Note: the PDK is modified. The flow below ran on IHP SG13G2 with a modified .lib file, in which the cells' delays, pin capacitances and power were randomly rescaled. The results are therefore not those of the original IHP SG13G2. The other PDK files (.lef, .gds, wire RC) are unchanged.

===== src/rtl/dm_port_arbiter.sv =====
// dm_port_arbiter: shares one data-memory port between the CPU MEM stage
// and a debug/loader master. CPU has default priority.
//
// Ports (clk_i, rst_i sync active-high):
//   cpu_*   : CPU request/we/addr/wdata in, rdata (comb) and stall out
//   dbg_*   : debug request/we/lock/addr/wdata in, gnt, rdata, rvalid out
//   mem_*   : memory strobes/addr/wdata out, comb rdata in
//   perf_*  : only with DM_ARB_PERF_EN defined; stall and debug-grant
//             event counters, wrap at 2^32, cleared by rst_i
//
// Fairness: a starvation counter forces a waiting debug request through
// after STARVE_MAX denied cycles; a burst counter hands the port back to
// a waiting CPU after BURST_MAX locked debug grants.
module dm_port_arbiter #(
  parameter int ADDR_W     = 32,
  parameter int DATA_W     = 32,
  parameter int STARVE_MAX = 4,
  parameter int BURST_MAX  = 8
) (
  input  logic              clk_i,
  input  logic              rst_i,
  input  logic              cpu_req_i,
  input  logic              cpu_we_i,
  input  logic [ADDR_W-1:0] cpu_addr_i,
  input  logic [DATA_W-1:0] cpu_wdata_i,
  output logic [DATA_W-1:0] cpu_rdata_o,
  output logic              cpu_stall_o,
  input  logic              dbg_req_i,
  input  logic              dbg_we_i,
  input  logic              dbg_lock_i,
  input  logic [ADDR_W-1:0] dbg_addr_i,
  input  logic [DATA_W-1:0] dbg_wdata_i,
  output logic              dbg_gnt_o,
  output logic [DATA_W-1:0] dbg_rdata_o,
  output logic              dbg_rvalid_o,
  output logic              mem_we_o,
  output logic              mem_re_o,
  output logic [ADDR_W-1:0] mem_addr_o,
  output logic [DATA_W-1:0] mem_wdata_o,
  input  logic [DATA_W-1:0] mem_rdata_i
`ifdef DM_ARB_PERF_EN
  ,
  output logic [31:0]       perf_cpu_stall_o,
  output logic [31:0]       perf_dbg_gnt_o
`endif
);

  localparam int SW = $clog2(STARVE_MAX + 1);
  localparam int BW = $clog2(BURST_MAX + 1);

  localparam logic [SW-1:0] S_MAX = SW'(STARVE_MAX);
  localparam logic [BW-1:0] B_MAX = BW'(BURST_MAX);
  localparam logic [BW-1:0] B_ONE = BW'(1);

  typedef enum logic {
    OWN_CPU = 1'b0,
    OWN_DBG = 1'b1
  } own_e;

  own_e          state_q;
  own_e          state_d;
  logic [SW-1:0] starve_q;
  logic [SW-1:0] starve_d;
  logic [BW-1:0] burst_q;
  logic [BW-1:0] burst_d;

  logic dbg_gnt;
  logic cpu_gnt;
  logic dbg_rd;

  // Grant decision. Reset masks both grants so no strobe can fire.
  always_comb begin
    dbg_gnt = 1'b0;
    if (!rst_i && dbg_req_i) begin
      unique case (state_q)
        OWN_CPU: dbg_gnt = !cpu_req_i || (starve_q == S_MAX);
        OWN_DBG: dbg_gnt = !cpu_req_i || (burst_q < B_MAX);
      endcase
    end
    cpu_gnt = !rst_i && cpu_req_i && !dbg_gnt;
  end

  assign dbg_rd = dbg_gnt && !dbg_we_i;

  assign dbg_gnt_o   = dbg_gnt;
  assign cpu_stall_o = !rst_i && cpu_req_i && !cpu_gnt;
  assign cpu_rdata_o = mem_rdata_i;

  // Memory port mux: idle cycles drive zeros.
  always_comb begin
    mem_we_o    = 1'b0;
    mem_re_o    = 1'b0;
    mem_addr_o  = '0;
    mem_wdata_o = '0;
    unique case (1'b1)
      dbg_gnt: begin
        mem_we_o    = dbg_we_i;
        mem_re_o    = !dbg_we_i;
        mem_addr_o  = dbg_addr_i;
        mem_wdata_o = dbg_wdata_i;
      end
      cpu_gnt: begin
        mem_we_o    = cpu_we_i;
        mem_re_o    = !cpu_we_i;
        mem_addr_o  = cpu_addr_i;
        mem_wdata_o = cpu_wdata_i;
      end
      default: ;
    endcase
  end

  // Next state. Any cycle without a locked debug grant ends the burst.
  always_comb begin
    state_d  = OWN_CPU;
    burst_d  = '0;
    starve_d = '0;
    if (dbg_req_i && !dbg_gnt) begin
      if (starve_q == S_MAX) begin
        starve_d = S_MAX;
      end else begin
        starve_d = starve_q + 1'b1;
      end
    end
    if (dbg_gnt && dbg_lock_i) begin
      state_d = OWN_DBG;
      if (state_q == OWN_CPU) begin
        burst_d = B_ONE;
      end else if (burst_q == B_MAX) begin
        burst_d = B_MAX;
      end else begin
        burst_d = burst_q + 1'b1;
      end
    end
  end

  always_ff @(posedge clk_i) begin
    if (rst_i) begin
      state_q  <= OWN_CPU;
      starve_q <= '0;
      burst_q  <= '0;
    end else begin
      state_q  <= state_d;
      starve_q <= starve_d;
      burst_q  <= burst_d;
    end
  end

  // Debug read data is captured at the edge that ends the granted read.
  always_ff @(posedge clk_i) begin
    if (rst_i) begin
      dbg_rvalid_o <= 1'b0;
      dbg_rdata_o  <= '0;
    end else begin
      dbg_rvalid_o <= dbg_rd;
      if (dbg_rd) begin
        dbg_rdata_o <= mem_rdata_i;
      end
    end
  end

`ifdef DM_ARB_PERF_EN
  always_ff @(posedge clk_i) begin
    if (rst_i) begin
      perf_cpu_stall_o <= '0;
      perf_dbg_gnt_o   <= '0;
    end else begin
      if (cpu_stall_o) begin
        perf_cpu_stall_o <= perf_cpu_stall_o + 32'd1;
      end
      if (dbg_gnt) begin
        perf_dbg_gnt_o <= perf_dbg_gnt_o + 32'd1;
      end
    end
  end
`endif

endmodule

===== config.mk =====
export PLATFORM = ihp-sg13g2
export DESIGN_NAME = dm_port_arbiter
export DESIGN_NICKNAME = d
export VERILOG_FILES = /design/src/rtl/dm_port_arbiter.sv
export SDC_FILE = /design/constraint.sdc
export NUM_CORES = 1
export LEC_CHECK = 0
export BUFFER_PORTS_ARGS = -buffer_cell sg13g2_buf_2
export CAP_MARGIN = 20
export CORE_MARGIN = 17
export CORE_UTILIZATION = 39
export DETAILED_ROUTE_END_ITERATION = 8
export GPL_TIMING_DRIVEN = 0
export LIB_FILES = /design/modified/sg13g2_stdcell_typ_1p20V_25C.lib
export PLACE_DENSITY = 0.79
export SYNTH_ARGS = -nofsm -noshare
export SYNTH_HDL_FRONTEND = slang
export SYNTH_SLANG_ARGS = --single-unit
export TNS_END_PERCENT = 1

===== constraint.sdc =====
create_clock -name clk_i -period 1.5 [get_ports clk_i]
set_clock_uncertainty 0.15 [all_clocks]
set_input_delay 0.3 -clock clk_i [delete_from_list [all_inputs] [get_ports clk_i]]
set_output_delay 0.3 -clock clk_i [all_outputs]
set_load 0.05 [all_outputs]

===== ihp-sg13g2_excerpts/config.mk =====
# Excerpt of ihp-sg13g2/config.mk
# The design's config.mk overrides what is set with ?=.
export DONT_USE_CELLS += \
sg13g2_lgcp_1 \
sg13g2_sighold \
sg13g2_slgcp_1 \
sg13g2_dfrbp_2
export MIN_ROUTING_LAYER    ?= Metal2
export MAX_ROUTING_LAYER    ?= Metal5

===== ihp-sg13g2_excerpts/tech.lef =====
# Excerpt of ihp-sg13g2/lef/sg13g2_tech.lef
LAYER Metal1
  TYPE ROUTING ;
  DIRECTION HORIZONTAL ;
  PITCH 0.42 ;
  WIDTH 0.16 ;
END Metal1
LAYER Metal2
  TYPE ROUTING ;
  DIRECTION VERTICAL ;
  PITCH 0.48 ;
  WIDTH 0.20 ;
END Metal2
LAYER Metal3
  TYPE ROUTING ;
  DIRECTION HORIZONTAL ;
  PITCH 0.42 ;
  WIDTH 0.20 ;
END Metal3
LAYER Metal4
  TYPE ROUTING ;
  DIRECTION VERTICAL ;
  PITCH 0.48 ;
  WIDTH 0.20 ;
END Metal4
LAYER Metal5
  TYPE ROUTING ;
  DIRECTION HORIZONTAL ;
  PITCH 0.42 ;
  WIDTH 0.20 ;
END Metal5
# Excerpt of ihp-sg13g2/lef/sg13g2_stdcell.lef
SITE CoreSite
  CLASS CORE ;
  SIZE 0.48 BY 3.78 ;
END CoreSite

===== ihp-sg13g2_excerpts/setRC.tcl =====
# Excerpt of ihp-sg13g2/setRC.tcl
# kohm/um and pF/um, for estimates until the routed wires are extracted.
set_layer_rc -layer Metal2 -resistance 2.53519E-03 -capacitance 1.69121E-04
set_layer_rc -layer Metal3 -resistance 1.54329E-03 -capacitance 1.82832E-04
set_layer_rc -layer Metal4 -resistance 6.31424E-04 -capacitance 1.66454E-04
set_layer_rc -layer Metal5 -resistance 6.84051E-04 -capacitance 8.57431E-05
set_wire_rc -signal -resistance 2.07259E-03 -capacitance 1.73072E-04
set_wire_rc -clock -resistance 2.48603E-03 -capacitance 1.44812E-04

===== ihp-sg13g2_excerpts/modified/cells.lib =====
/* Modified .lib (not the original IHP SG13G2 values) */
/* Excerpt of the modified library that the flow read. Cells: for some kinds of gate, the type with
   the most instances after synthesis (run 1). Some cells of the worst setup path after layout (run
   1) are included. Delay tables are given for some arcs of that path, cut to the rows and columns
   near its slews and loads. Where several tables fit an arc's edges, the slowest sets its delay;
   tables that set no delay on this path are left out. The other tables are samples, cut to their
   first index points. Other cells, attributes and tables are omitted. */
/* /design/modified/sg13g2_stdcell_typ_1p20V_25C.lib (modified) */
library (sg13g2_stdcell_typ_1p20V_25C) {
  delay_model : table_lookup;
  capacitive_load_unit (1,pf);
  leakage_power_unit : "1pW";
  time_unit : "1ns";
  voltage_unit : "1V";
  nom_voltage : 1.2;
  power_lut_template (POWER_7x7ds1) {
    variable_1 : input_transition_time;
    variable_2 : total_output_net_capacitance;
  }
  lu_table_template (TIMING_DELAY_7x7ds1) {
    variable_1 : input_net_transition;
    variable_2 : total_output_net_capacitance;
  }
  power_lut_template (passive_POWER_7x1ds1) {
    variable_1 : input_transition_time;
  }
  cell (sg13g2_a221oi_1) {
    area : 14.5152;
    cell_leakage_power : 110.499;
    pin (Y) {
      direction : "output";
      function : "!((A1*A2)+(B1*B2)+C1)";
      timing () {
        related_pin : "B2";
        timing_sense : negative_unate;
        timing_type : combinational;
        when : "(A1 * !A2 * B1 * !C1)";
        cell_fall (TIMING_DELAY_7x7ds1) {
          index_1 ("0.0186, 0.0966");
          index_2 ("0.001, 0.0234");
          values ( \
            "0.0573697, 0.166241", \
            "0.0920078, 0.209438" \
          );
        }
      }
    }
    pin (A1) {
      direction : "input";
      capacitance : 0.00373785;
      rise_capacitance : 0.00370597;
      fall_capacitance : 0.00376973;
    }
    pin (A2) {
      direction : "input";
      capacitance : 0.00378311;
      rise_capacitance : 0.00384396;
      fall_capacitance : 0.00372228;
    }
    pin (B1) {
      direction : "input";
      capacitance : 0.00368491;
      rise_capacitance : 0.00367442;
      fall_capacitance : 0.00369539;
    }
    pin (B2) {
      direction : "input";
      capacitance : 0.00380594;
      rise_capacitance : 0.00388741;
      fall_capacitance : 0.00372448;
    }
    pin (C1) {
      direction : "input";
      capacitance : 0.00359843;
      rise_capacitance : 0.00369605;
      fall_capacitance : 0.00350082;
    }
  }
  cell (sg13g2_and2_1) {
    area : 9.072;
    cell_leakage_power : 83.9421;
    pin (X) {
      direction : "output";
      function : "(A*B)";
      timing () {
        related_pin : "A";
        timing_sense : positive_unate;
        timing_type : combinational;
        cell_rise (TIMING_DELAY_7x7ds1) {
          index_1 ("0.0186, 0.0966");
          index_2 ("0.001, 0.0234");
          values ( \
            "0.0550269, 0.112118", \
            "0.0817444, 0.139643" \
          );
        }
      }
      internal_power () {
        related_pin : "B";
        rise_power (POWER_7x7ds1) {
          index_1 ("0.0186, 0.0966, 0.174");
          index_2 ("0.001, 0.0234");
          values ( \
            "0.00850252, 0.00894044", \
            "0.00823427, 0.00862629", \
            "0.0081854, 0.00851218" \
          );
        }
      }
    }
    pin (A) {
      direction : "input";
      capacitance : 0.00284767;
      rise_capacitance : 0.00284969;
      fall_capacitance : 0.00284563;
    }
    pin (B) {
      direction : "input";
      capacitance : 0.00284045;
      rise_capacitance : 0.00290024;
      fall_capacitance : 0.00278067;
    }
  }
  cell (sg13g2_buf_1) {
    area : 7.2576;
    cell_leakage_power : 108.111;
    pin (X) {
      direction : "output";
      function : "A";
    }
    pin (A) {
      direction : "input";
      capacitance : 0.00221812;
      rise_capacitance : 0.00224688;
      fall_capacitance : 0.00218937;
    }
  }
  cell (sg13g2_buf_16) {
    area : 45.36;
    pin (X) {
      direction : "output";
      function : "A";
      timing () {
        related_pin : "A";
        timing_sense : positive_unate;
        timing_type : combinational;
        cell_rise (TIMING_DELAY_7x7ds1) {
          index_1 ("0.0186, 0.0966, 0.174");
          index_2 ("0.001, 0.3744");
          values ( \
            "0.0587681, 0.136439", \
            "0.0982905, 0.177215", \
            "0.123927, 0.204968" \
          );
        }
      }
    }
    pin (A) {
      direction : "input";
      capacitance : 0.0167089;
      rise_capacitance : 0.0169891;
      fall_capacitance : 0.0164287;
    }
  }
  cell (sg13g2_buf_8) {
    area : 23.5872;
    pin (X) {
      direction : "output";
      function : "A";
      timing () {
        related_pin : "A";
        timing_sense : positive_unate;
        timing_type : combinational;
        cell_rise (TIMING_DELAY_7x7ds1) {
          index_1 ("0.0186, 0.0966");
          index_2 ("0.001, 0.1872");
          values ( \
            "0.0586639, 0.135147", \
            "0.0983624, 0.17608" \
          );
        }
        cell_fall (TIMING_DELAY_7x7ds1) {
          index_1 ("0.0186, 0.0966, 0.174");
          index_2 ("0.001, 0.1872");
          values ( \
            "0.0661928, 0.135013", \
            "0.105208, 0.175299", \
            "0.131184, 0.203547" \
          );
        }
      }
    }
    pin (A) {
      direction : "input";
      capacitance : 0.00839446;
      rise_capacitance : 0.00853467;
      fall_capacitance : 0.00825427;
    }
  }
  cell (sg13g2_dfrbpq_1) {
    area : 48.9888;
    cell_leakage_power : 342.046;
    pin (Q) {
      direction : "output";
      function : "IQ";
    }
    pin (CLK) {
      direction : "input";
      capacitance : 0.00337901;
      rise_capacitance : 0.00362261;
      fall_capacitance : 0.00309481;
      internal_power () {
        rise_power (passive_POWER_7x1ds1) {
          index_1 ("0.0186, 0.0966, 0.174");
          values ( \
            "0.00983165, 0.00948784, 0.00951134" \
          );
        }
      }
    }
    pin (D) {
      direction : "input";
      capacitance : 0.00173194;
      rise_capacitance : 0.00171963;
      fall_capacitance : 0.00174426;
    }
    pin (RESET_B) {
      direction : "input";
      capacitance : 0.00620573;
      rise_capacitance : 0.00621784;
      fall_capacitance : 0.00619562;
    }
    ff (IQ,IQN) {
      clear : "RESET_B'";
      clocked_on : "CLK";
      next_state : "D";
    }
  }
  cell (sg13g2_dfrbpq_2) {
    area : 50.8032;
    pin (Q) {
      direction : "output";
      function : "IQ";
      timing () {
        related_pin : "CLK";
        timing_sense : non_unate;
        timing_type : rising_edge;
        cell_rise (TIMING_DELAY_7x7ds1) {
          index_1 ("0.0186, 0.0966");
          index_2 ("0.001, 0.0468");
          values ( \
            "0.197625, 0.282309", \
            "0.241933, 0.326606" \
          );
        }
      }
    }
    pin (CLK) {
      direction : "input";
      capacitance : 0.00339045;
      rise_capacitance : 0.00363447;
      fall_capacitance : 0.00310577;
    }
    pin (D) {
      direction : "input";
      capacitance : 0.0017364;
      rise_capacitance : 0.00172426;
      fall_capacitance : 0.00174855;
    }
    pin (RESET_B) {
      direction : "input";
      capacitance : 0.00625948;
      rise_capacitance : 0.00627212;
      fall_capacitance : 0.00624895;
    }
    ff (IQ,IQN) {
      clear : "RESET_B'";
      clocked_on : "CLK";
      next_state : "D";
    }
  }
  cell (sg13g2_inv_1) {
    area : 5.4432;
    cell_leakage_power : 37.1719;
    pin (Y) {
      direction : "output";
      function : "!(A)";
      timing () {
        related_pin : "A";
        timing_sense : negative_unate;
        timing_type : combinational;
        cell_rise (TIMING_DELAY_7x7ds1) {
          index_1 ("0.0186, 0.0966, 0.174");
          index_2 ("0.001, 0.0234, 0.039");
          values ( \
            "0.0215929, 0.0891417, 0.134544", \
            "0.0418251, 0.133748, 0.180959", \
            "0.0519323, 0.169082, 0.221799" \
          );
        }
      }
    }
    pin (A) {
      direction : "input";
      capacitance : 0.00246601;
      rise_capacitance : 0.00251051;
      fall_capacitance : 0.00242151;
    }
  }
  cell (sg13g2_mux2_1) {
    area : 18.144;
    cell_leakage_power : 231.559;
    pin (X) {
      direction : "output";
      function : "(!S*A0)+(S*A1)";
      internal_power () {
        related_pin : "S";
        rise_power (POWER_7x7ds1) {
          index_1 ("0.0186, 0.0966, 0.174");
          index_2 ("0.001, 0.0234");
          values ( \
            "0.00680758, 0.00709303", \
            "0.00673907, 0.00701005", \
            "0.00671567, 0.00693355" \
          );
        }
      }
    }
    pin (A0) {
      direction : "input";
      capacitance : 0.00305861;
      rise_capacitance : 0.00310531;
      fall_capacitance : 0.00301189;
    }
    pin (A1) {
      direction : "input";
      capacitance : 0.00317307;
      rise_capacitance : 0.00321959;
      fall_capacitance : 0.00312655;
    }
    pin (S) {
      direction : "input";
      capacitance : 0.00555534;
      rise_capacitance : 0.00560625;
      fall_capacitance : 0.00550443;
    }
  }
  cell (sg13g2_mux2_2) {
    area : 19.9584;
    pin (X) {
      direction : "output";
      function : "(!S*A0)+(S*A1)";
      timing () {
        related_pin : "S";
        timing_sense : negative_unate;
        timing_type : combinational;
        when : "(A0 * !A1)";
        cell_fall (TIMING_DELAY_7x7ds1) {
          index_1 ("0.0186, 0.0966, 0.174");
          index_2 ("0.001, 0.0468");
          values ( \
            "0.233542, 0.348289", \
            "0.282243, 0.397358", \
            "0.313351, 0.428183" \
          );
        }
      }
    }
    pin (A0) {
      direction : "input";
      capacitance : 0.00304929;
      rise_capacitance : 0.00309271;
      fall_capacitance : 0.00300586;
    }
    pin (A1) {
      direction : "input";
      capacitance : 0.0031628;
      rise_capacitance : 0.00320637;
      fall_capacitance : 0.00311923;
    }
    pin (S) {
      direction : "input";
      capacitance : 0.0055464;
      rise_capacitance : 0.00559746;
      fall_capacitance : 0.00549533;
    }
  }
  cell (sg13g2_nand2_1) {
    area : 7.2576;
    cell_leakage_power : 47.9349;
    pin (Y) {
      direction : "output";
      function : "!(A*B)";
      timing () {
        related_pin : "A";
        timing_sense : negative_unate;
        timing_type : combinational;
        cell_rise (TIMING_DELAY_7x7ds1) {
          index_1 ("0.0186, 0.0966, 0.174");
          index_2 ("0.001, 0.0234, 0.039");
          values ( \
            "0.0311237, 0.118999, 0.178232", \
            "0.0598767, 0.177433, 0.238779", \
            "0.0742256, 0.223732, 0.292405" \
          );
        }
      }
    }
    pin (A) {
      direction : "input";
      capacitance : 0.00320338;
      rise_capacitance : 0.00324968;
      fall_capacitance : 0.00315708;
    }
    pin (B) {
      direction : "input";
      capacitance : 0.00330571;
      rise_capacitance : 0.00343659;
      fall_capacitance : 0.00317482;
    }
  }
  cell (sg13g2_nor2b_1) {
    area : 9.072;
    cell_leakage_power : 127.653;
    pin (Y) {
      direction : "output";
      function : "!(A+!B_N)";
    }
    pin (A) {
      direction : "input";
      capacitance : 0.0026896;
      rise_capacitance : 0.00275759;
      fall_capacitance : 0.00262161;
    }
    pin (B_N) {
      direction : "input";
      capacitance : 0.00208466;
      rise_capacitance : 0.00211244;
      fall_capacitance : 0.00205688;
    }
  }
  cell (sg13g2_nor2b_2) {
    area : 12.7008;
    pin (Y) {
      direction : "output";
      function : "!(A+!B_N)";
      timing () {
        related_pin : "B_N";
        timing_sense : positive_unate;
        timing_type : combinational;
        cell_rise (TIMING_DELAY_7x7ds1) {
          index_1 ("0.0186, 0.0966");
          index_2 ("0.001, 0.0468");
          values ( \
            "0.0974111, 0.265338", \
            "0.144564, 0.312637" \
          );
        }
      }
    }
    pin (A) {
      direction : "input";
      capacitance : 0.00521792;
      rise_capacitance : 0.00536174;
      fall_capacitance : 0.0050741;
    }
    pin (B_N) {
      direction : "input";
      capacitance : 0.00246603;
      rise_capacitance : 0.00250702;
      fall_capacitance : 0.00242505;
    }
  }
  cell (sg13g2_o21ai_1) {
    area : 9.072;
    cell_leakage_power : 135.505;
    pin (Y) {
      direction : "output";
      function : "!((A1+A2)*B1)";
      timing () {
        related_pin : "A1";
        timing_sense : negative_unate;
        timing_type : combinational;
        cell_rise (TIMING_DELAY_7x7ds1) {
          index_1 ("0.0186, 0.0966");
          index_2 ("0.001, 0.0234");
          values ( \
            "0.0728572, 0.243753", \
            "0.10393, 0.279075" \
          );
        }
      }
    }
    pin (A1) {
      direction : "input";
      capacitance : 0.00424815;
      rise_capacitance : 0.00436487;
      fall_capacitance : 0.00413144;
    }
    pin (A2) {
      direction : "input";
      capacitance : 0.00420916;
      rise_capacitance : 0.0044447;
      fall_capacitance : 0.00397361;
    }
    pin (B1) {
      direction : "input";
      capacitance : 0.00404413;
      rise_capacitance : 0.00415752;
      fall_capacitance : 0.00393075;
    }
  }
  cell (sg13g2_tiehi) {
    area : 7.2576;
    cell_leakage_power : 60.3887;
    pin (L_HI) {
      direction : "output";
      function : "1";
    }
  }
  cell (sg13g2_xnor2_1) {
    area : 14.5152;
    cell_leakage_power : 192.819;
    pin (Y) {
      direction : "output";
      function : "!(A^B)";
      timing () {
        related_pin : "A";
        timing_sense : non_unate;
        timing_type : combinational;
        cell_rise (TIMING_DELAY_7x7ds1) {
          index_1 ("0.0186, 0.0966");
          index_2 ("0.001, 0.0234");
          values ( \
            "0.083226, 0.285215", \
            "0.125365, 0.334432" \
          );
        }
      }
    }
    pin (A) {
      direction : "input";
      capacitance : 0.00624019;
      rise_capacitance : 0.00627703;
      fall_capacitance : 0.00620335;
    }
    pin (B) {
      direction : "input";
      capacitance : 0.00564802;
      rise_capacitance : 0.00567167;
      fall_capacitance : 0.00562438;
    }
  }
}

(results with the modified .lib)
# Yosys cells after proc, flatten, opt, wreduce, memory -nomap -nowiden
# Cells that the tools add are included.
# word_totals
reg_bits	41
input_bits	167
output_inout_bits	133
# op_classes
n_addsub	2
n_lt_le_gt_ge	1
n_eq_ne	2
n_mux	10
bitwise_logic	3
n_reduce_logical	20
# ops
cell	count
32-bit case mux with 2 select lines	2
1-bit logical AND	7
1-bit zero test	6
1-bit case mux with 2 select lines	3
3-bit OR reduction	2
4-bit by 1-bit adder with 4-bit output (second input constant)	1
4-bit == test (second input constant)	1
4-bit less-than comparator (second input constant)	1
4-bit two-way mux	1
2-bit OR reduction	2
4-bit OR reduction	1
3-bit by 1-bit adder with 3-bit output (second input constant)	1
3-bit == test (second input constant)	1
1-bit two-way mux	3
3-bit two-way mux	1
1-bit inverter	3
1-bit logical OR	2

# Longest topological paths before layout
# Gate-level depths: netlist (run 1).
# logic_depth
ltp_word	8
ltp_mapped	6

# Least setup slack after synthesis (run 1)
# Ideal clock, no wire load.
# synth_path
path_type	input-to-output
from	input port rst_i
to	output port mem_addr_o[25]
t_arrival_ns	1.359
slack_ns	-0.309
cell_stages	6
cell_sequence	buf_1 -> nor2b_1 -> nor2b_2 -> buf_8 -> buf_8 -> mux2_1
# synth_between
elab_chain_cells	6
word_cells_on_any_way	7
# synth_lines
element	line_no	rtl
start: declaration	21	input logic rst_i,
1-bit zero test *	74	if (!rst_i && dbg_req_i) begin
1-bit logical AND *	74	
1-bit two-way mux *	74	
via dbg_gnt_o	33	output logic dbg_gnt_o,
1-bit zero test	80	cpu_gnt = !rst_i && cpu_req_i && !dbg_gnt;
1-bit logical AND	80	
32-bit case mux with 2 select lines *	95	unique case (1'b1)
end: declaration	38	output logic [ADDR_W-1:0] mem_addr_o,
# The timed path passes the listed nets; every way through them passes the cells marked *.

# Final worst setup path (run 1)
# layout_path
from	register starve_q[2]
to	output port mem_wdata_o[31]
# layout_between
elab_chain_cells	7
# layout_lines
element	line_no	rtl
start: declaration	62	logic [SW-1:0] starve_q;
start signal: assignment	143	starve_q <= starve_d;
3-bit == test *	76	OWN_CPU: dbg_gnt = !cpu_req_i || (starve_q == S_MAX);
1-bit logical OR *	76	
1-bit case mux with 2 select lines *	75	unique case (state_q)
1-bit two-way mux *	74	
1-bit zero test	80	
1-bit logical AND	80	
32-bit case mux with 2 select lines *	95	
end: declaration	39	output logic [DATA_W-1:0] mem_wdata_o,
# Every way passes the cells marked *; elsewhere a longest branch is shown, timed or not.

# Cells and area after synthesis (run 1), for the excerpt's cell types
# synth_cells_by_type
cell_type	count	area_um2
mux2_1	98	1778.1
and2_1	70	635.0
nor2b_1	65	589.7
buf_1	47	341.1
dfrbpq_1	41	2008.5
buf_16	9	408.2
xnor2_1	3	43.5
nand2_1	3	21.8
inv_1	3	16.3
buf_8	2	47.2
nor2b_2	2	25.4
a221oi_1	1	14.5
o21ai_1	1	9.1
tiehi	1	7.3
types not in the excerpt (8)	18	177.8
total	364	6123.6

# Slew, load and delay along the final worst setup path (run 1)
# Loads are pin plus wire capacitance. Wire resistance can move a delay away from a plain table lookup.
# layout_path_start
path_type	reg-to-output
launch_clock_arrival_ns	0.2439
# layout_path_arcs
cell_type	pins	edges	input_wire_delay_ns	in_slew_ns	fanout	load_cap_pF	arc_delay_ns	out_arrival_ns
dfrbpq_2	CLK -> Q	rise -> rise	0.0000	0.0488	2	0.0079	0.2275	0.4714
nor2b_2	B_N -> Y	rise -> rise	0.0001	0.0367	2	0.0104	0.1426	0.6142
a221oi_1	B2 -> Y	rise -> fall	0.0001	0.0778	2	0.0097	0.1283	0.7425
nor2b_2	A -> Y	fall -> rise	0.0001	0.1187	1	0.0109	0.1094	0.8520
buf_8	A -> X	rise -> rise	0.0001	0.0938	8	0.1373	0.1516	1.0037
buf_16	A -> X	rise -> rise	0.0024	0.0857	3	0.0316	0.0991	1.1052
buf_16	A -> X	rise -> rise	0.0005	0.0259	8	0.0672	0.0759	1.1816
mux2_2	S -> X	rise -> fall	0.0007	0.0313	1	0.0211	0.2915	1.4738
buf_8	A -> X	fall -> fall	0.0007	0.0913	1	0.0574	0.1231	1.5977
# layout_path_end
t_arrival_ns	1.5990
t_required_ns	1.0500
slack_ns	-0.5490

(results with the modified .lib)
==> results.toml, run 1 <==
[status]
status = "complete, but fails checks"
violations = "negative setup slack"

[power]
p_leak_nw = 383.4
p_per_area_nw_per_um2 = 282.9
ir_drop_mv = 5.661
p_total_mw = 3.153

[route]
wl_metal2_um = 14670
totalWireLength_um = 23580
dr_wl_metal3_um = 7995
drt-initial-drc-count = 229
drc = 0
post_drt_via_cell_ratio = 5.151
dr.pass1.iters = 4
vias = 3858
ant_nets = 0
wl_metal4_um = 909
wl_per_cell_um = 31.48

[cts]
cts_root_buf = "buf_4"
clkTransAtPathRegs_ns = 0.06
numCtsBuffers = 9
clk_latency_ns = 0.25
htree_num_levels = 3
cts_buffer_depth = 2
cts.sinks = 41
cts_tree = "done"

[synthesis]
synth_top_area_share_pct = 32.80
netlist_area_um2 = 6124
syn_inst = 364
yosys_most_used_dff = "dfrbpq_1"
synth.most_common_cell = "mux2_1"
synth_commonest_cells = "98 x mux2_1, 70 x and2_1, 65 x nor2b_1, 47 x buf_1, 41 x dfrbpq_1"
yosys_warnings = 1
ys_types = 22
synthTopCellsByArea = "dfrbpq_1 33%, mux2_1 29%, and2_1 10%"
avgSynthCellArea_um2 = 16.82
ys_ff_latch = 41
seq_area_frac_synth_pct = 32.80
synth_area_leader_cell = "dfrbpq_1"

[timing]
period_share_pct = 136.6
fin_setup_tns_ns = -36.67
drv_fanout = 0
finalHoldViolCount = 0
period_minus_slack_ns = 2.049
fin_ws_ns = -0.5490
rsz0062_at_grt = "yes"
drv_slew = 0
hold-worst-slack_ns = 0.06642
setup_violations = 98
timing.fmax_mhz = 488.0
worst_pin_slew_ns = 0.2795
max_slew_margin_pct = 88.85

[placement]
portBuffers = 298
preCtsSetupSlack_ns = -0.7594
place_area_um2 = 9428
hpwl_um = 19250
dp_cells = 725
place.gp.congestion = 0.6020

[floorplanning]
rows = 32
die-area_um2 = 25380
die_h_um = 159.3
coreArea_um2 = 15100
die_w_um = 159.3
start_util_pct = 40.56
taps = 0
ioPinCount = 300

[worst_setup_path]
critPathCaptureType = "output port"
cp-start-kind = "flip-flop"
crit_required_ns = 1.05
path_max_fanout = 8
critPathMaxStageDelay_ns = 0.29
crit_chain = "nor2b_2 > a221oi_1 > nor2b_2 > buf_8 > buf_16 > buf_16 > mux2_2 > buf_8"
crit_arrival_ns = 1.60
critical_path.slowest_cell = "mux2_2"
crit_type = "flip-flop to output port"

[cells_and_area]
fin_util_pct = 73.85
fin_cells = 749
finalNetCount = 911
area_growth_pct = 82.04
drive_gt1_share_pct = 55.54
design_area_um2 = 11150
antenna_cells = 0

[global_route]
grt_pass1_vias = 3951
grt_max_degree = 11
grt_pass1_wl_um = 33490
antenna_found_initial = 0
track_usage_pct = 12.17
grt-ovfl-total = 0

[run]
maxCapViolations = 0

[min_path]
hp-class = "input pin to flip-flop"
==> critical path: cells and delay by family (launching register included) <==
kind / cells / cell delay (ns)
muxes: 1 / 0.29
buffers and inverters: 4 / 0.45
AOI/OAI and AO/OA: 1 / 0.13
and+or+nand+nor: 2 / 0.25
DFF: 1 / 0.23
==> what timing repair did <==
action                                  CTS  global route
resized for setup                       178            13
hold endpoints to repair                  0             0
endpoints found under the setup margin  104           101
pin swaps                                 1             1
setup buffers                             4             3
hold buffers                              0             0
==> layout by cell type (no fill, tap or decap), types with 2 or more instances in the layout <==
cell type / instances
buf_2: 232
buf_8: 71
and2_1: 70
mux2_2: 65
nor2b_1: 64
buf_1: 63
tiehi: 41
dfrbpq_1: 37
mux2_1: 33
buf_16: 20
buf_4: 18
nor3_1: 4
dfrbpq_2: 4
nor2b_2: 3
nor2_1: 3
inv_1: 3
nand2_1: 3
xnor2_1: 3
nand3_1: 2
nor4_1: 2
xor2_1: 2
==> power breakdown <==
group | switching, mW | total, mW | internal [mW]
logic | 0.599 | 1.15 | 0.552
registers | 0.0113 | 1.36 | 1.35
clock network | 0.292 | 0.641 | 0.349
total | 0.902 | 3.15 | 2.25
==> routing by layer <==
metal	global-route usage (%)	part of all wire (%)	vias to the layer above
Metal4	0.9088	3.9	0
Metal5	0	0	-
Metal3	14.68	34	142
Metal2	35.92	62	1802
Metal1	-	-	1914
==> path summary, 6_finish.rpt <==
path | cells past startpoint | slack (ns) | start | to
worst min register to register | 1 | 0.21 | starve_q[0] | starve_q[0]
worst max-delay path | 8 | -0.55 | starve_q[2] | mem_wdata_o[31]
worst max register to register | 9 | -0.16 | starve_q[2] | dbg_rdata_o[29]
worst min-delay path | 2 | 0.07 | dbg_lock_i | state_q
==> layout make-up <==
| type | instances | area (um2) |
|---|---|---|
| multi-input cells | 259 | 3406 |
| plain buffers | 59 | 841.9 |
| flip-flops and latches | 41 | 2016 |
| inverters | 4 | 23.59 |
| repair buffers | 329 | 4331 |
| fillers | 636 | 3948 |
| tie cells | 41 | 297.6 |
| clock buffers | 16 | 232.2 |
==> cell families after synthesis <==
group                     synth area share [%]
xor gates and xnor gates                 1.185
AOI/OAI and AO/OA                       0.3852
and+or+nand+nor                          22.84
buffers and inverters                    13.63
muxes                                    29.04
other                                   0.1185
DFF                                      32.80
==> registers in the layout, indices dropped and copies added (netlist names) <==
signal        flops
burst_q           4
dbg_rdata_o      32
dbg_rvalid_o      1
starve_q          3
state_q           1
(Power assumes the default switching activity.)
==> run 2: changes to the inputs <==
- CORE_UTILIZATION: 39 -> 46
- PLACE_DENSITY: 0.79 -> 0.88
- clock period: 1.5 -> 2.5 ns (I/O delays scaled with it)
(results with the modified .lib)
==> results.toml, run 2 (synthesis results as in run 1) <==
[status]
status = "finished, final reports clean"

[route]
ant_nets = 0
dr.pass1.iters = 4
drc = 0
vias = 3640
wl_per_cell_um = 27.55
totalWireLength_um = 20470
post_drt_via_cell_ratio = 4.899
drt-initial-drc-count = 162

[power]
p_leak_nw = 290.4
ir_drop_mv = 2.729
p_sw_mw = 0.5056
swShare_pct = 28.93
p_seq_share_pct = 46.7
pwr-share-clk_pct = 21.7
internal_power_mw = 1.241
comb_power_share_pct = 31.6
p_per_area_nw_per_um2 = 182.2

[worst_setup_path]
ff2ff_path_depth = 8
path_max_fanout = 8
crit_required_ns = 1.85
cp-start-kind = "input pin"
crit_path_start = "rst_i"
crit_arrival_ns = 1.74
critPathCaptureType = "output port"
r2r-start = "starve_q[2]"
crit_type = "input pin to output port"

[timing]
fin_ws_ns = 0.1072
period_minus_slack_ns = 2.393
finalHoldViolCount = 0
period_share_pct = 95.71
drv_fanout = 0
rsz0062_at_grt = "no"
hold-worst-slack_ns = 0.2430
max_slew_margin_pct = 88.22
timing.fmax_mhz = 417.9
drv_slew = 0
setup_violations = 0
fin_setup_tns_ns = 0
worst_pin_slew_ns = 0.2954

[global_route]
grt_max_degree = 9
grt_pass1_vias = 3927
grt_pass1_wl_um = 29630
antenna_found_initial = 0
grt-ovfl-total = 0
track_usage_pct = 11.97

[cts]
cts.sinks = 41
clk_latency_ns = 0.23
numCtsBuffers = 9
cts_buffer_depth = 2
clkTransAtPathRegs_ns = 0.05
cts_tree = "done"
cts_root_buf = "buf_4"
htree_num_levels = 3

[cells_and_area]
top_register = "dbg_rdata_o"
top_regs = "dbg_rdata_o (32), burst_q (4), starve_q (3)"
antenna_cells = 0
nFillCells = 600
drive_gt1_share_pct = 46.16
area_growth_pct = 56.62
design_area_um2 = 9591
layout_commonest_cell = "buf_2"
finalNetCount = 905
final_cell_mix = "305 x buf_2, 98 x mux2_1, 70 x and2_1"
largest_reg_flops = 32

[floorplanning]
start_util_pct = 47.07
die_h_um = 149.4
ioPinCount = 300
die-area_um2 = 22310
die_w_um = 149.4
rows = 30
taps = 0
coreArea_um2 = 13010

[placement]
place_area_um2 = 9292
place.gp.congestion = 0.7167
preCtsSetupSlack_ns = -0.1013
hpwl_um = 18080
portBuffers = 298

[min_path]
whs_path_depth = 1
hp-class = "flip-flop to flip-flop"
min_from = "starve_q[0]"

[run]
maxCapViolations = 0
[run 2: power by group through the flow]
stage,registers [mW],clock network [mW],logic (mW)
floorplan,0.857,0,0.318
global placement,0.827,0,0.526
detailed placement,0.827,0,0.545
CTS,0.816,0.388,0.548
global route,0.816,0.414,0.583
finish,0.816,0.379,0.553
[run 2: repair_timing]
action	in CTS	in global routing
setup buffers	1	0
gates resized for setup	7	13
pin swaps	1	0
endpoints found under the setup margin	52	57
hold buffers	0	0
[run 2: per-layer routing]
layer / track usage, % / wire, um / up-vias
Metal1: - / - / 1906
Metal2: 30.12 / 10930 / 1632
Metal3: 18.78 / 8844 / 102
Metal4: 0.2688 / 696 / 0
Metal5: 0 / 0 / -
[run 2: per-stage QoR]
stage | std cells | total power, mW | utilization [%]
floorplan | 404 | 1.175 | -
global placement | 702 | 1.352 | 70.08
detailed placement | 726 | 1.372 | 71.42
CTS | 743 | 1.751 | 73.36
global route | 743 | 1.813 | 73.72
finish | 743 | 1.747 | 73.72
[run 2: critical path, stage by stage]
cell and delay, ns:
buf_1 0.11, nor2b_2 0.11, nor2b_2 0.18, buf_8 0.15, buf_16 0.09, buf_2 0.15
mux2_1 0.28, buf_2 0.16
[run 2: final timing paths]
path                           to  slack (ns)
setup / recovery   mem_wdata_o[2]        0.11
hold reg to reg       starve_q[0]        0.24
hold / removal        starve_q[0]        0.24
setup reg to reg  dbg_rdata_o[10]        0.47
[run 2: cell type report]
type	instances	area (um2)	area share (%)
Clock buffer	16	232.2	2.421
Sequential cell	41	2009	20.94
Buffer	59	811.0	8.456
Tie cell	41	297.6	3.103
Multi-Input combinational cell	259	3277	34.17
Timing Repair Buffer	323	2941	30.67
Inverter	4	23.59	0.2459
==> run 3: changes to the inputs <==
--- a/config.mk
+++ b/config.mk
@@ -9,9 +9,9 @@
 export CAP_MARGIN = 20
 export CORE_MARGIN = 17
-export CORE_UTILIZATION = 46
+export CORE_UTILIZATION = 45
 export DETAILED_ROUTE_END_ITERATION = 8
 export GPL_TIMING_DRIVEN = 0
 export LIB_FILES = /design/modified/sg13g2_stdcell_typ_1p20V_25C.lib
-export PLACE_DENSITY = 0.88
+export PLACE_DENSITY = 0.86
 export SYNTH_ARGS = -nofsm -noshare
 export SYNTH_HDL_FRONTEND = slang
--- a/constraint.sdc
+++ b/constraint.sdc
@@ -3,3 +3,3 @@
 set_input_delay 0.5 -clock clk_i [delete_from_list [all_inputs] [get_ports clk_i]]
 set_output_delay 0.5 -clock clk_i [all_outputs]
-set_load 0.05 [all_outputs]
+set_load 0.1 [all_outputs]
(results with the modified .lib)
==> results.toml, run 3 (synthesis results as in run 1) <==
[status]
status = "finished, final reports clean"

[global_route]
grt-ovfl-total = 0
track_usage_pct = 12.59
grt_pass1_wl_um = 31110
antenna_found_initial = 0
grt_max_degree = 9
grt_pass1_vias = 4015

[cells_and_area]
antenna_cells = 0
layout_commonest_cell = "buf_2"
fin_cells = 743
area_growth_pct = 62.61
top_regs = "dbg_rdata_o (32), burst_q (4), starve_q (3)"
drive_gt1_share_pct = 46.16
finalNetCount = 905
top_register = "dbg_rdata_o"
fin_util_pct = 75.59
largest_reg_flops = 32
final_cell_mix = "246 x buf_2, 98 x mux2_1, 77 x buf_4"

[floorplanning]
die_h_um = 150.7
die_w_um = 150.7
coreArea_um2 = 13170
taps = 0
ioPinCount = 300
start_util_pct = 46.49
die-area_um2 = 22700
rows = 30

[timing]
timing.fmax_mhz = 412.8
drv_slew = 0
fin_setup_tns_ns = 0
max_slew_margin_pct = 89.25
fin_ws_ns = 0.07753
period_share_pct = 96.90
drv_fanout = 0
setup_violations = 0
finalHoldViolCount = 0
period_minus_slack_ns = 2.422
worst_pin_slew_ns = 0.2697

[worst_setup_path]
critPathCaptureType = "output port"
critical_path.slowest_cell = "buf_4"
crit_type = "input pin to output port"
critPathMaxStageDelay_ns = 0.21
crit_required_ns = 1.85
critical-path-top-delay-family = "buffers and inverters"
path_max_fanout = 8
cp_num_buf_inv = 6
crit_arrival_ns = 1.77
crit_chain = "buf_1 > nor2_1 > buf_1 > buf_2 > buf_1 > buf_2 > and2_1 > mux2_1 > buf_4"
cp_common_cell = "buf_1"
cp-start-kind = "input pin"

[route]
post_drt_via_cell_ratio = 5.199
ant_nets = 0
drc = 0
vias = 3863
totalWireLength_um = 22300
wl_per_cell_um = 30.02
drt-initial-drc-count = 235
dr.pass1.iters = 4

[power]
ir_drop_mv = 3.252
p_per_area_nw_per_um2 = 200.1
p_total_mw = 1.993
p_leak_nw = 294.9

[cts]
cts.sinks = 41
cts_root_buf = "buf_4"
clkTransAtPathRegs_ns = 0.05
numCtsBuffers = 9
htree_num_levels = 3
cts_tree = "done"
clk_latency_ns = 0.24
cts_buffer_depth = 2

[placement]
dp_cells = 726
preCtsSetupSlack_ns = -0.2047
portBuffers = 298
hpwl_um = 18490
place.gp.congestion = 0.7844

[min_path]
hp-class = "flip-flop to flip-flop"

[run]
maxCapViolations = 0
run 3: report_power, final:
group / internal (mW) / total [mW] / switching (mW)
clock network: 0.209 / 0.388 / 0.179
registers: 0.809 / 0.815 / 0.00641
logic: 0.250 / 0.789 / 0.539
run 3: cell type report:
| class | count | area, um2 |
|---|---|---|
| Timing Repair Buffer | 323 | 3308 |
| Sequential cell | 41 | 2009 |
| Fill cell | 553 | 3215 |
| Multi-Input combinational cell | 259 | 3277 |
| Buffer | 59 | 811.0 |
| Tie cell | 41 | 297.6 |
| Inverter | 4 | 23.59 |
| Clock buffer | 16 | 232.2 |
run 3: stage by stage:
step	instance area, um2	hold WS [ns]
3_5_place_dp	9292	0.2219
4_1_cts	9863	0.2394
6_report	9957	0.2331
3_3_place_gp	9117	0.2139
2_1_floorplan	6414	0.1910
5_1_grt	9957	0.2537
run 3: timing repair:
action / in CTS / in global routing
hold buffers: 0 / 0
gates resized for setup: 66 / 18
pin swaps: 1 / 0
setup buffers: 1 / 0
endpoints found under the hold margin: 0 / 0
setup endpoints to repair: 58 / 55
run 3: per-layer routing:
| metal | routed length [um] | track usage, % |
|---|---|---|
| Metal2 | 11730 | 32.08 |
| Metal3 | 9311 | 19.11 |
| Metal4 | 1236 | 0.6930 |
| Metal5 | 28 | 0 |
run 3: final timing paths:
check / startpoint / slack [ns] / end / cells after the start
worst max-delay path: rst_i / 0.08 / mem_wdata_o[25] / 9
worst max register to register: starve_q[2] / 0.51 / dbg_rdata_o[4] / 8
worst min register to register: starve_q[0] / 0.23 / starve_q[0] / 1
worst min-delay path: starve_q[0] / 0.23 / starve_q[0] / 1
